## config.mk

```make
export PLATFORM = asap7
export DESIGN_NAME = mips_mc_ctrl
export DESIGN_NICKNAME = d
export VERILOG_FILES = /design/src/rtl/mips_mc_ctrl_pkg.sv /design/src/rtl/mips_mc_ctrl_outdec.sv /design/src/rtl/mips_mc_ctrl.sv
export SDC_FILE = /design/constraint.sdc
export NUM_CORES = 1
export LEC_CHECK = 0
export BUFFER_PORTS_ARGS = -buffer_cell BUFx4_ASAP7_75t_R
export CORE_MARGIN = 3
export CORE_UTILIZATION = 40
export CORNER = WC
export CTS_BUF_LIST = BUFx4_ASAP7_75t_R
export DETAILED_ROUTE_END_ITERATION = 12
export PLACE_DENSITY = 0.68
export SYNTH_ARGS = -nofsm -noshare
export SYNTH_HDL_FRONTEND = slang
export SYNTH_SLANG_ARGS = --single-unit
```

## constraint.sdc

```tcl
# times in ps, capacitances in fF
create_clock -name clock -period 1060 [get_ports clock]
set_clock_uncertainty 5 [all_clocks]
set_input_delay 159 -clock clock [delete_from_list [all_inputs] [get_ports clock]]
set_output_delay 159 -clock clock [all_outputs]
set_load 0.5 [all_outputs]
```

## src/rtl/mips_mc_ctrl_pkg.sv

```systemverilog
// Shared definitions for the multicycle MIPS main controller.
// Holds the state encodings, the opcodes the controller decodes, the
// ALU-operation / PC-source / ALU-B-select codes and the control bundle
// passed from the output decoder to the top level.
package mips_mc_pkg;

  typedef enum logic [3:0] {
    S_FETCH   = 4'd0,
    S_DECODE  = 4'd1,
    S_MEMADR  = 4'd2,
    S_MEMRD   = 4'd3,
    S_MEMWB   = 4'd4,
    S_MEMWR   = 4'd5,
    S_EXEC    = 4'd6,
    S_RWB     = 4'd7,
    S_BRANCH  = 4'd8,
    S_JUMP    = 4'd9,
    S_ADDI_EX = 4'd10,
    S_ADDI_WB = 4'd11,
    S_BNE     = 4'd12,
    S_EXCEPT  = 4'd13
  } state_e;

  localparam logic [5:0] OP_RTYPE = 6'b000000;
  localparam logic [5:0] OP_LW    = 6'b100011;
  localparam logic [5:0] OP_SW    = 6'b101011;
  localparam logic [5:0] OP_BEQ   = 6'b000100;
  localparam logic [5:0] OP_BNE   = 6'b000101;
  localparam logic [5:0] OP_J     = 6'b000010;
  localparam logic [5:0] OP_ADDI  = 6'b001000;

  localparam logic [1:0] ALU_ADD   = 2'b00;
  localparam logic [1:0] ALU_SUB   = 2'b01;
  localparam logic [1:0] ALU_FUNCT = 2'b10;

  localparam logic [1:0] PCS_ALU    = 2'b00;
  localparam logic [1:0] PCS_ALUOUT = 2'b01;
  localparam logic [1:0] PCS_JUMP   = 2'b10;
  localparam logic [1:0] PCS_EXC    = 2'b11;

  localparam logic [1:0] SRCB_REG   = 2'b00;
  localparam logic [1:0] SRCB_FOUR  = 2'b01;
  localparam logic [1:0] SRCB_IMM   = 2'b10;
  localparam logic [1:0] SRCB_SHIMM = 2'b11;

  typedef struct packed {
    logic       pc_write;
    logic       pc_write_cond;
    logic       pc_write_cond_ne;
    logic       iord;
    logic       mem_read;
    logic       mem_write;
    logic       ir_write;
    logic       mem_to_reg;
    logic       reg_dst;
    logic       reg_write;
    logic       alu_src_a;
    logic [1:0] alu_src_b;
    logic [1:0] alu_op;
    logic [1:0] pc_source;
    logic       illegal;
  } ctrl_t;

endpackage

```

## src/rtl/mips_mc_ctrl_outdec.sv

```systemverilog
// Combinational state-to-control decode for the multicycle controller.
// Ports: state (current FSM state), rdy (memory handshake already folded
// with the handshake enable), ctrl (datapath control bundle).
// Every output is a pure function of state, except the FETCH IR/PC loads,
// which follow rdy so the fetch completes in the cycle memory answers.
module mips_mc_ctrl_outdec
  import mips_mc_pkg::*;
#(
  parameter int STATE_W = 4
) (
  input  logic [STATE_W-1:0] state,
  input  logic               rdy,
  output ctrl_t              ctrl
);

  always_comb begin
    ctrl = '0;
    case (state)
      STATE_W'(S_FETCH): begin
        ctrl.mem_read  = 1'b1;
        ctrl.alu_src_b = SRCB_FOUR;
        ctrl.ir_write  = rdy;
        ctrl.pc_write  = rdy;
      end
      STATE_W'(S_DECODE): ctrl.alu_src_b = SRCB_SHIMM;
      STATE_W'(S_MEMADR): begin
        ctrl.alu_src_a = 1'b1;
        ctrl.alu_src_b = SRCB_IMM;
      end
      STATE_W'(S_MEMRD): begin
        ctrl.mem_read = 1'b1;
        ctrl.iord     = 1'b1;
      end
      STATE_W'(S_MEMWB): begin
        ctrl.reg_write  = 1'b1;
        ctrl.mem_to_reg = 1'b1;
      end
      STATE_W'(S_MEMWR): begin
        ctrl.mem_write = 1'b1;
        ctrl.iord      = 1'b1;
      end
      STATE_W'(S_EXEC): begin
        ctrl.alu_src_a = 1'b1;
        ctrl.alu_src_b = SRCB_REG;
        ctrl.alu_op    = ALU_FUNCT;
      end
      STATE_W'(S_RWB): begin
        ctrl.reg_write = 1'b1;
        ctrl.reg_dst   = 1'b1;
      end
      STATE_W'(S_BRANCH): begin
        ctrl.alu_src_a     = 1'b1;
        ctrl.alu_op        = ALU_SUB;
        ctrl.pc_write_cond = 1'b1;
        ctrl.pc_source     = PCS_ALUOUT;
      end
      STATE_W'(S_JUMP): begin
        ctrl.pc_write  = 1'b1;
        ctrl.pc_source = PCS_JUMP;
      end
      STATE_W'(S_ADDI_EX): begin
        ctrl.alu_src_a = 1'b1;
        ctrl.alu_src_b = SRCB_IMM;
        ctrl.alu_op    = ALU_ADD;
      end
      STATE_W'(S_ADDI_WB): ctrl.reg_write = 1'b1;
      STATE_W'(S_BNE): begin
        ctrl.alu_src_a        = 1'b1;
        ctrl.alu_op           = ALU_SUB;
        ctrl.pc_write_cond_ne = 1'b1;
        ctrl.pc_source        = PCS_ALUOUT;
      end
      STATE_W'(S_EXCEPT): begin
        ctrl.illegal   = 1'b1;
        ctrl.pc_write  = 1'b1;
        ctrl.pc_source = PCS_EXC;
      end
      default: ctrl.pc_source = PCS_ALU;
    endcase
  end

endmodule

```

## src/rtl/mips_mc_ctrl.sv

```systemverilog
// Multicycle MIPS main-control FSM: next-state logic, state register and
// retired-instruction counter; control decode lives in mips_mc_ctrl_outdec.
// Ports: clock/rst (async active-low), opcode (IR[31:26]), mem_ready
// (memory handshake), state (exported encoding), datapath controls,
// illegal (in EXCEPT), instr_count (retired instructions, wraps).
//
// state   | meaning
// 0       | FETCH    read instruction, PC+4 (waits on memory)
// 1       | DECODE   register read, branch target calc
// 2       | MEMADR   lw/sw address calc
// 3       | MEMRD    data read (waits on memory)
// 4       | MEMWB    lw writeback
// 5       | MEMWR    data write (waits on memory)
// 6       | EXEC     R-type ALU op
// 7       | RWB      R-type writeback
// 8       | BRANCH   beq
// 9       | JUMP     j
// 10      | ADDI_EX  addi ALU op
// 11      | ADDI_WB  addi writeback
// 12      | BNE      bne
// 13      | EXCEPT   illegal opcode, load exception vector
// 14..    | unused, recovers to FETCH
module mips_mc_ctrl
  import mips_mc_pkg::*;
#(
  parameter int STATE_W       = 4,
  parameter int CNT_W         = 16,
  parameter int MEM_HANDSHAKE = 1,
  parameter int EXC_EN        = 1
) (
  input  logic               clock,
  input  logic               rst,
  input  logic [5:0]         opcode,
  input  logic               mem_ready,
  output logic [STATE_W-1:0] state,
  output logic               pc_write,
  output logic               pc_write_cond,
  output logic               pc_write_cond_ne,
  output logic               iord,
  output logic               mem_read,
  output logic               mem_write,
  output logic               ir_write,
  output logic               mem_to_reg,
  output logic               reg_dst,
  output logic               reg_write,
  output logic               alu_src_a,
  output logic [1:0]         alu_src_b,
  output logic [1:0]         alu_op,
  output logic [1:0]         pc_source,
  output logic               illegal,
  output logic [CNT_W-1:0]   instr_count
);

  logic [STATE_W-1:0] state_q, state_d;
  logic [CNT_W-1:0]   cnt_q, cnt_d;
  logic               rdy;
  ctrl_t              ctrl;

  // Without the handshake every memory access completes in one cycle.
  assign rdy = mem_ready | (MEM_HANDSHAKE == 0);

  always_comb begin
    state_d = state_q;
    case (state_q)
      STATE_W'(S_FETCH):  if (rdy) state_d = STATE_W'(S_DECODE);
      STATE_W'(S_DECODE): begin
        case (opcode)
          OP_RTYPE:     state_d = STATE_W'(S_EXEC);
          OP_LW, OP_SW: state_d = STATE_W'(S_MEMADR);
          OP_BEQ:       state_d = STATE_W'(S_BRANCH);
          OP_BNE:       state_d = STATE_W'(S_BNE);
          OP_J:         state_d = STATE_W'(S_JUMP);
          OP_ADDI:      state_d = STATE_W'(S_ADDI_EX);
          default:      state_d = (EXC_EN != 0) ? STATE_W'(S_EXCEPT)
                                                : STATE_W'(S_FETCH);
        endcase
      end
      STATE_W'(S_MEMADR):  state_d = (opcode == OP_SW) ? STATE_W'(S_MEMWR)
                                                       : STATE_W'(S_MEMRD);
      STATE_W'(S_MEMRD):   if (rdy) state_d = STATE_W'(S_MEMWB);
      STATE_W'(S_MEMWR):   if (rdy) state_d = STATE_W'(S_FETCH);
      STATE_W'(S_EXEC):    state_d = STATE_W'(S_RWB);
      STATE_W'(S_ADDI_EX): state_d = STATE_W'(S_ADDI_WB);
      default:             state_d = STATE_W'(S_FETCH);
    endcase

    // An instruction retires whenever control returns to FETCH.
    cnt_d = cnt_q;
    if ((state_d == STATE_W'(S_FETCH)) && (state_q != STATE_W'(S_FETCH)))
      cnt_d = cnt_q + CNT_W'(1);
  end

  always_ff @(posedge clock or negedge rst) begin
    if (!rst) begin
      state_q <= STATE_W'(S_FETCH);
      cnt_q   <= '0;
    end else begin
      state_q <= state_d;
      cnt_q   <= cnt_d;
    end
  end

  mips_mc_ctrl_outdec #(.STATE_W(STATE_W)) u_outdec (
    .state (state_q),
    .rdy   (rdy),
    .ctrl  (ctrl)
  );

  assign state            = state_q;
  assign instr_count      = cnt_q;
  assign pc_write         = ctrl.pc_write;
  assign pc_write_cond    = ctrl.pc_write_cond;
  assign pc_write_cond_ne = ctrl.pc_write_cond_ne;
  assign iord             = ctrl.iord;
  assign mem_read         = ctrl.mem_read;
  assign mem_write        = ctrl.mem_write;
  assign ir_write         = ctrl.ir_write;
  assign mem_to_reg       = ctrl.mem_to_reg;
  assign reg_dst          = ctrl.reg_dst;
  assign reg_write        = ctrl.reg_write;
  assign alu_src_a        = ctrl.alu_src_a;
  assign alu_src_b        = ctrl.alu_src_b;
  assign alu_op           = ctrl.alu_op;
  assign pc_source        = ctrl.pc_source;
  assign illegal          = ctrl.illegal;

endmodule

```

==> Word-level counts from Yosys, hierarchy flattened <==
Index checks and enable logic that the tools add are counted.
{ "op_classes": {"addsub": 1, "eq_ne": 19, "n_mux": 21, "n_reduce_logical": 13} }
{ "op_table": {"columns": ["op", "count"], "rows": [
  ["$pmux 4 s7", 1],
  ["$eq 4x4->1 const B", 6],
  ["$pmux 4 s6", 1],
  ["$add 16x1->16 const B", 1],
  ["$eq 4x3->1 const B", 4],
  ["$eq 6x3->1 const B", 2],
  ["$eq 6x6->1 const B", 2],
  ["$mux 4", 3],
  ["$pmux 2 s3", 2],
  ["$reduce_or 2->1", 6],
  ["$mux 1", 11],
  ["$eq 4x2->1 const B", 2],
  ["$logic_not 4->1", 2],
  ["$eq 6x2->1 const B", 1],
  ["$eq 6x4->1 const B", 1],
  ["$logic_not 6->1", 1],
  ["$reduce_or 5->1", 1],
  ["$eq 4x1->1 const B", 1],
  ["$pmux 2 s2", 1],
  ["$reduce_bool 4->1", 1],
  ["$mux 3", 1],
  ["$reduce_or 3->1", 1],
  ["$pmux 1 s2", 1],
  ["$logic_and 1x1->1", 1]
]} }
{ "totals": {"reg_bits": 20, "input_bits": 9, "output_inout_bits": 38, "wordCells": 56} }

==> Depth between registers and ports, before layout <==
Gate-level depths: netlist of the first run.
{ "depth": {"ltp_word": 6, "ltp_mapped": 9, "ltp_nobuf": 7} }

==> Cells and area by module <==
A second synthesis of the first run with hierarchy kept.
{ "unflattened": {"cells_unflattened": 170, "area_unflattened_um2": 22.249} }
{ "modules_own_cells": {"columns": ["module", "n_inst", "cells_each", "area_each_um2", "seq_area_each_um2"], "rows": [
  ["mips_mc_ctrl", 1, 130, 18.196, 7.582],
  ["mips_mc_ctrl_outdec", 1, 40, 4.053, 0.000]
]} }

==> Worst setup path after synthesis of the first run <==
OpenSTA, ideal clock, no wires.
{ "synth_path": {"path_kind": "in2reg", "from": "input opcode[0]", "to": "register cnt_q[13], in the netlist instr_count[13]", "setup_ps": 34.2, "t_arrival_ps": 532.1, "required_time_ps": 1020.8, "setup_slack_ps": 488.8, "stages": 8, "n_path_buf": 1, "path_cell_list": "OR3x1 OR4x1 OA211x2 AOI211x1 NAND2x1 BUFx2 OR3x1 XNOR2x2"} }
{ "synth_via": {"elab_chain_len": 6, "word_cells_on_any_way": 13, "classes_between": "eq/ne: 6; mux: 3; reduce/logical: 4"} }
{ "synth_rtl": {"columns": ["item", "line_no", "source"], "rows": [
  ["from (decl)", "mips_mc_ctrl.sv:33", "input logic [5:0] opcode,"],
  ["$eq 6x6->1 (on tied branches)", "mips_mc_ctrl.sv:67, mips_mc_ctrl.sv:78", null],
  ["$reduce_or 2->1", "mips_mc_ctrl.sv:67", "case (opcode)"],
  ["$pmux 4 s6", "mips_mc_ctrl.sv:67", null],
  ["$pmux 4 s7 *", "mips_mc_ctrl.sv:64", "case (state_q)"],
  ["$logic_not 4->1 *", "mips_mc_ctrl.sv:89", "if ((state_d == STATE_W'(S_FETCH)) && (state_q != STATE_W'(S_FETCH)))"],
  ["$logic_and 1x1->1 *", "mips_mc_ctrl.sv:89", null],
  ["to (signal assigned)", "mips_mc_ctrl.sv:99", "cnt_q <= cnt_d;"],
  ["to (decl)", "mips_mc_ctrl.sv:55", "logic [CNT_W-1:0] cnt_q, cnt_d;"]
]} }
Mark *: on every way between the ends. The rest lies on a longest branch, timed or not.
A chain may end at the register's enable or synchronous reset.

==> Final worst setup path of the first run <==
{ "layout_path": {"from": "register state_q[2], in the netlist state[2]", "to": "register cnt_q[12], in the netlist instr_count[12]"} }
{ "layout_via": {"elab_chain_len": 4, "word_cells_on_any_way": 14, "classes_between": "eq/ne: 6; mux: 4; reduce/logical: 4"} }
{ "layout_rtl": {"columns": ["item", "line_no", "source"], "rows": [
  ["from (decl)", "mips_mc_ctrl.sv:54", "logic [STATE_W-1:0] state_q, state_d;"],
  ["from (signal assigned)", "mips_mc_ctrl.sv:95", "state_q <= STATE_W'(S_FETCH);"],
  ["from (signal assigned)", "mips_mc_ctrl.sv:98", "state_q <= state_d;"],
  ["$eq 4x4->1, or another cell as far along", "mips_mc_ctrl.sv:64", null],
  ["$pmux 4 s7", "mips_mc_ctrl.sv:64", null],
  ["$logic_not 4->1", "mips_mc_ctrl.sv:89", null],
  ["$logic_and 1x1->1 *", "mips_mc_ctrl.sv:89", null]
]} }
Marks and branches as above.

==> results of run 1 <==
-- worst max-delay path, stage by stage, from the launching register on --
cell,delay (ps)
DFFASRHQNx1,147
INVx1,83
AND4x1,58
AO221x1,36
AOI211x1,42
NAND2x1,104
NOR2x1,60
XNOR2x2,53
-- cells in the final DEF, fill, tap and decap left out, drive strengths merged, types with 3 or more instances in the layout --
| master | Yosys | layout |
|---|---|---|
| XNOR2 | 14 | 14 |
| AND4 | 5 | 5 |
| INV | 26 | 27 |
| OR4 | 3 | 3 |
| TIEHI | 1 | 20 |
| AND2 | 11 | 11 |
| BUF | 10 | 49 |
| NAND2 | 3 | 3 |
| OR3 | 10 | 10 |
| OR2 | 6 | 6 |
| AO21 | 9 | 9 |
| OR5 | 3 | 3 |
| NOR2 | 6 | 6 |
| AND3 | 9 | 9 |
| DFFASRHQN | 20 | 20 |
-- per-stage QoR --
stage	util	cell area (um2)
after floorplan	-	20.9
after global placement	0.555	26.3
after detailed placement	0.555	26.3
after CTS	0.563	26.7
after global routing	0.563	26.7
final	0.563	26.7
-- kinds of logic (layout without fill, tap and decap cells) --
| family | count (synthesis) | after routing | synth area share |
|---|---|---|---|
| xor gates and xnor gates | 15 | 15 | 0.121 |
| buffers and inverters | 36 | 76 | 0.0951 |
| other | 1 | 20 | 0.00218 |
| DFF | 20 | 20 | 0.378 |
| and+or+nand+nor | 59 | 59 | 0.274 |
| AOI/OAI and AO/OA | 23 | 23 | 0.131 |
-- layer usage --
layer	track usage	up-vias
M6	0	0
M3	0.0710	113
M2	0.0595	818
M4	0.0238	34
M1	-	610
M7	0	-
M5	0.0180	0
-- final timing paths --
check | slack, ps | end | depth (start not counted)
max in group asynchronous | 941 | instr_count[6] | 1
hold / removal | 84 | instr_count[10] | 1
setup reg to reg | 443 | instr_count[12] | 7
setup / recovery | 443 | instr_count[12] | 7
min in group clock | 95 | instr_count[15] | 2
hold reg to reg | 95 | instr_count[15] | 2
-- flip-flops by register name, summed over array words and instances, names as in the netlist --
name	flops
state	4
instr_count	16
-- report_power, final --
group          internal [mW]  switching, mW  total (mW)
sequential            0.0233        0.00796      0.0313
clock                0.00432        0.00547     0.00980
combinational         0.0361         0.0251      0.0615
total                 0.0637         0.0385       0.103
-- final cells by class --
class / count / area [um2]
timing repair buffer: 46 / 4.69
clock inverter: 1 / 0.0729
sequential: 20 / 7.58
multi-input combinational: 97 / 10.5
fill: 273 / 20.7
clock buffer: 3 / 0.306
inverter: 26 / 1.15
tie: 20 / 0.875
tap: 50 / 1.46
==> results.cfg, run 1 <==
[global_routing]
grt_usage = 0.0351
overflow = 0
grt_first_pass_wirelength_um = 764
grt_max_degree = 21
grt_pass1_vias = 1511

[sta]
hold_violations = 0
rsz0062_at_grt = no
fin_crit_sh = 0.582
drv_slew = 0
slew_headroom = 0.461
layout_min_cycle_time_ps = 617
setup-violations-final = 0
tightest_slew_ps = 173
tns_ps = 0
setup_slack_ps = 443
fmax_mhz = 1620
hold_ws_ps = 83.8

[die]
initial_utilization = 0.424
dieHeight_um = 13.1
die_area_um2 = 171
rows = 25
core_um2 = 47.4
io-pin-count = 47
die_width_um = 13.1

[synth]
synth_seq_cells = 20
syn_area_per_cell_um2 = 0.130
synth_seq_area_share = 0.378
yosysTopAreaCell = DFFASRHQNx1
syn_area_um2 = 20.1
synth_most_common_cell = INVx1
synth_warnings = 1
yosys.cell_types.count = 29
postSynthCellCount = 154
synth.top_cell.area_share = 0.378
async_reset_ff_frac = 1.00
synthTopCellsByArea = DFFASRHQNx1, XNOR2x2, INVx1, AND2x2, OR3x1
netlist_top_cells_count = INVx1, DFFASRHQNx1, XNOR2x2
synthFlopType = DFFASRHQNx1

[detailed_routing]
vias = 1575
viasPerCell = 5.99
drc = 0
routed.top_layer = M5
wl_m3_um = 238
detail_route.wl_per_cell_um = 1.88
wirelength_um = 495
drt_iter0_markers = 57
wl_m2_um = 141
postRouteAntennaNets = 0
wl_m4_um = 73
first_pass_iters = 4

[worst_setup_path]
crit_required_ps = 1103
critPathLaunch = state[2]
crit_type = reg -> reg
cp.arrival_ps = 660
start_kind = register
cp-end-kind = register
path_max_fanout = 13
r2r_start = state[2]

[clock_tree]
cts_post_setup_buffers_inserted = 0
cts_buffer_depth = 2
clock_latency_ps = 75
htree_levels = 1
cts_tree = done
ctsHoldBuffers = 0
cts-resized-gates = 0
clk_pin_slew_worst_paths_ps = 35
cts_root_buf = BUFx4
numCtsBuffers = 3
cts_sinks = 20

[hold_path]
hold_path_class = in -> async

[power]
total_power_mw = 0.103
vdd_drop_max_mv = 0.882
power.leakage_nw = 323
power.density_nw_per_um2 = 3840

[finish]
layout.nets = 223
drive_gt1_frac = 0.408
num_antenna_cells = 0
fin_cells = 263
area_growth_pct = 32.9

[placement]
hpwl_um = 419
dpl.cell_count = 259
pre_cts_slack_ps = 420
globalplace.congestion = 0.500
portBuffers = 46

[run_status]
status = finished, final reports clean

[flow_run]
cap_violations = 0
No activity file was read; power rests on OpenSTA's default activity.
==> run 2, diff against run 1 <==
- clock period: 1060 -> 640 ps (I/O delays scaled with it)
==> run 2 against run 1 <==
Effect of this change: maximum frequency up 11%; final cell count up 1.5%; count of clock-buffer cells in the layout unchanged; die area unchanged; worst hold slack worse by 63 ps; critical endpoint is now instr_count[15]; highest routed layer unchanged.
==> results.cfg, run 2 (synthesized netlist as in run 1, its figures left out) <==
[finish]
largest_register_ffs = 16
final_common_cell = BUFx4
post-route-util = 0.569
fin_area_um2 = 27.0
layout.nets = 227
num_antenna_cells = 0
area_growth_pct = 34.3
drive_gt1_frac = 0.419
final_cell_mix = BUFx4, INVx1, DFFASRHQNx1, TIEHIx1, XNOR2x2

[power]
power_frac_seq = 0.276
p_comb_frac = 0.630
internal_power_mw = 0.107
power.leakage_nw = 328
swShare = 0.371
p_sw_mw = 0.0635
clock_power_share = 0.095
total_power_mw = 0.171
power.density_nw_per_um2 = 6340
vdd_drop_max_mv = 1.45

[clock_tree]
ctsHoldBuffers = 0
htree_levels = 1
clock_latency_ps = 75
cts-resized-gates = 0
cts_tree = done
cts_sinks = 20
cts_root_buf = BUFx4
clk_pin_slew_worst_paths_ps = 35
cts_post_setup_buffers_inserted = 0
cts_buffer_depth = 2
numCtsBuffers = 3

[worst_setup_path]
crit_required_ps = 682
path_max_fanout = 4
timing.rr.end = instr_count[15]
cp-end-kind = register
r2r_start = instr_count[2]
crit_type = reg -> reg
cp.arrival_ps = 598
r2r_slack_ps = 84
r2r_cells = 7
start_kind = register

[die]
io-pin-count = 47
initial_utilization = 0.424
dieHeight_um = 13.1
rows = 25
core_um2 = 47.4
die_width_um = 13.1
die_area_um2 = 171

[placement]
globalplace.congestion = 0.499
hpwl_um = 415
place_area_um2 = 26.6
portBuffers = 46

[sta]
rsz0062_at_grt = no
drv_slew = 0
fmax_mhz = 1800
hold_ws_ps = 20.6
tightest_slew_ps = 168
hold_violations = 0
fin_crit_sh = 0.869
slew_headroom = 0.476
tns_ps = 0
layout_min_cycle_time_ps = 556
setup-violations-final = 0

[detailed_routing]
viasPerCell = 5.79
first_pass_iters = 3
drt_iter0_markers = 73
detail_route.wl_per_cell_um = 1.82
drc = 0
vias = 1547
postRouteAntennaNets = 0
wirelength_um = 486

[global_routing]
grt_pass1_vias = 1533
grt_max_degree = 21
grt_usage = 0.0341
grt_first_pass_wirelength_um = 751
overflow = 0

[run_status]
status = finished, final reports clean

[hold_path]
hold_path_class = in -> async

[flow_run]
cap_violations = 0
## run 2: layer usage
| metal | vias up | GRT usage | routed length (um) |
|---|---|---|---|
| M1 | 618 | - | - |
| M2 | 817 | 0.0558 | 143 |
| M3 | 78 | 0.0721 | 239 |
| M4 | 34 | 0.0243 | 64 |
| M5 | 0 | 0.0144 | 38 |
| M6 | 0 | 0 | 0 |
| M7 | - | 0 | 0 |
## run 2: area by class of cell
type / count / area [um2]
Clock buffer: 3 / 0.306
Clock inverter: 1 / 0.0729
Fill cell: 289 / 20.4
Inverter: 26 / 1.15
Multi-Input combinational cell: 97 / 10.5
Sequential cell: 20 / 7.58
Tap cell: 50 / 1.46
Tie cell: 20 / 0.875
Timing Repair Buffer: 50 / 4.99
## run 2: worst max-delay path, cell delays in order (launching register included)
cell and delay [ps]:
DFFASRHQNx1 114, OR5x1 87, OR3x1 66, OR5x1 83
OR2x2 46, OR3x1 54, OR3x1 54, XNOR2x1 20
## run 2: worst max-delay path by stage
stage,slack [ps],startpoint,endpoint
after CTS,84,instr_count[2],instr_count[15]
after global routing,70,state[2],instr_count[12]
after floorplan,108,instr_count[2],instr_count[15]
after global placement,74,opcode[1],instr_count[3]
final,84,instr_count[2],instr_count[15]
after detailed placement,67,opcode[1],instr_count[3]
## run 2: power groups by stage
stage | clock network, mW | logic, mW | registers, mW
2_1_floorplan | 0 | 0.0736 | 0.0457
4_1_cts | 0.0165 | 0.110 | 0.0472
5_1_grt | 0.0174 | 0.114 | 0.0481
6_report | 0.0162 | 0.108 | 0.0471
3_5_place_dp | 0 | 0.110 | 0.0478
3_3_place_gp | 0 | 0.108 | 0.0477
## run 2: through the flow
step | std cells | setup WS, ps
after global placement | 263 | 74.1
after detailed placement | 263 | 66.9
after global routing | 267 | 70.2
after floorplan | 173 | 108
final | 267 | 83.9
after CTS | 267 | 83.7
==> run 3, diff against run 2 <==
- RECOVER_POWER: not set -> 100
==> run 3 against run 2 <==
Effect of this change: via count barely moved; flip-flop and latch count stayed put; combinational power about the same; critical path type unchanged.
==> results.cfg, run 3 (synthesized netlist as in run 1, its figures left out) <==
[global_routing]
gr-usage-m4 = 0.0243
grt_usage = 0.0341
overflow = 0
grt_max_degree = 21
grtUsagem2 = 0.0558
grt_first_pass_wirelength_um = 751
grt_pass1_vias = 1533
gr-max-usage-layer = M3
m3_usage = 0.0721

[die]
initial_utilization = 0.424
core_um2 = 47.4
dieHeight_um = 13.1
io-pin-count = 47
die_width_um = 13.1
die_area_um2 = 171
rows = 25

[worst_setup_path]
timing.rr.end = instr_count[12]
crit_type = reg -> reg
start_kind = register
cp.arrival_ps = 608
cp-end-kind = register
r2r_cells = 7
crit_path_max_incr_delay_ps = 99
r2r_slack_ps = 79
crit_required_ps = 687
crit_chain = INVx1 -> AND4x1 -> OA211x2 -> AOI211x1 -> NAND2x1 -> NOR2x1 -> XNOR2x2
r2r_start = state[0]
cpMaxStageDelayCell = NAND2x1
path_max_fanout = 13

[detailed_routing]
postRouteAntennaNets = 0
wirelength_um = 486
detail_route.wl_per_cell_um = 1.82
first_pass_iters = 3
viasPerCell = 5.79
drc = 0
drt_iter0_markers = 73
vias = 1546

[finish]
layout.nets = 227
num_antenna_cells = 0
fin_cells = 267
area_growth_pct = 34.1
final_cell_mix = BUFx4, INVx1, DFFASRHQNx1, TIEHIx1, XNOR2x2
fillCellCount = 290
drive_gt1_frac = 0.415
largest_register_ffs = 16
final_common_cell = BUFx4

[hold_path]
hold_path_class = in -> async

[clock_tree]
cts_sinks = 20
cts_post_setup_buffers_inserted = 0
cts_buffer_depth = 2
cts_tree = done
cts_root_buf = BUFx4
ctsHoldBuffers = 0
numCtsBuffers = 3
clock_latency_ps = 75
clk_pin_slew_worst_paths_ps = 35
cts-resized-gates = 0
htree_levels = 1

[sta]
setup-violations-final = 0
drv_slew = 0
tightest_slew_ps = 168
layout_min_cycle_time_ps = 561
slew_headroom = 0.476
rsz0062_at_grt = no
fin_crit_sh = 0.876
hold_violations = 0
tns_ps = 0
fmax_mhz = 1780

[flow_run]
cap_violations = 0

[power]
vdd_drop_max_mv = 1.45
power.density_nw_per_um2 = 6340
power.leakage_nw = 327

[run_status]
status = finished, final reports clean

[placement]
dpl.cell_count = 263
hpwl_um = 415
globalplace.congestion = 0.499
portBuffers = 46
run 3: cell types whose count changed in the layout (fill, tap and decap cells not counted):
cell | before | now
INVx1 | 25 | 26
INVx2 | 1 | 0
BUFx2 | 4 | 5
BUFx4 | 49 | 48
run 3: layout make-up:
type                            count  area, um2  share of cell area
Sequential cell                    20       7.58               0.282
Multi-Input combinational cell     97       10.5               0.391
Inverter                           26       1.14              0.0422
Tap cell                           50       1.46              0.0541
Clock inverter                      1     0.0729             0.00271
Clock buffer                        3      0.306              0.0114
Tie cell                           20      0.875              0.0325
Timing Repair Buffer               50       4.96               0.184
run 3: per-layer routing:
| layer | vias up | wire [um] |
|---|---|---|
| M1 | 618 | - |
| M2 | 816 | 144 |
| M3 | 78 | 239 |
| M4 | 34 | 64 |
| M5 | 0 | 38 |
| M6 | 0 | 0 |
| M7 | - | 0 |
run 3: stage by stage:
step | utilization | power [mW] | worst slack (ps) | instance area, um2 | hold slack (ps)
6_report | 0.568 | 0.171 | 79.1 | 26.9 | 26.6
2_1_floorplan | - | 0.119 | 108 | 20.9 | 62.8
3_3_place_gp | 0.561 | 0.156 | 74.1 | 26.6 | 96.4
4_1_cts | 0.569 | 0.174 | 83.7 | 27.0 | 21.1
5_1_grt | 0.568 | 0.179 | 52.4 | 26.9 | 26.5
3_5_place_dp | 0.561 | 0.157 | 66.9 | 26.6 | 97.0
run 3: power breakdown:
| part | leakage [nW] | switching (mW) | total (mW) | internal [mW] |
|---|---|---|---|---|
| Sequential | 48.4 | 0.00832 | 0.0469 | 0.0386 |
| Combinational | 272 | 0.0460 | 0.108 | 0.0613 |
| Clock | 6.01 | 0.00903 | 0.0162 | 0.00715 |
| Total | 327 | 0.0633 | 0.171 | 0.107 |
run 3: worst max-delay path, delay by kind of cell (launching register included):
kind                      cells  cell delay [ps]
xor gates and xnor gates      1               54
and+or+nand+nor               3              244
buffers and inverters         1               58
DFF                           1               99
AOI/OAI and AO/OA             2               73
run 3: how the worst max path moves through the flow:
stage                    from              end  depth (start not counted)
6_report             state[0]  instr_count[12]                          7
5_1_grt              state[0]  instr_count[12]                          7
4_1_cts        instr_count[2]  instr_count[15]                          7
3_5_place_dp        opcode[1]   instr_count[3]                          8
3_3_place_gp        opcode[1]   instr_count[3]                          8
2_1_floorplan  instr_count[2]  instr_count[15]                          7
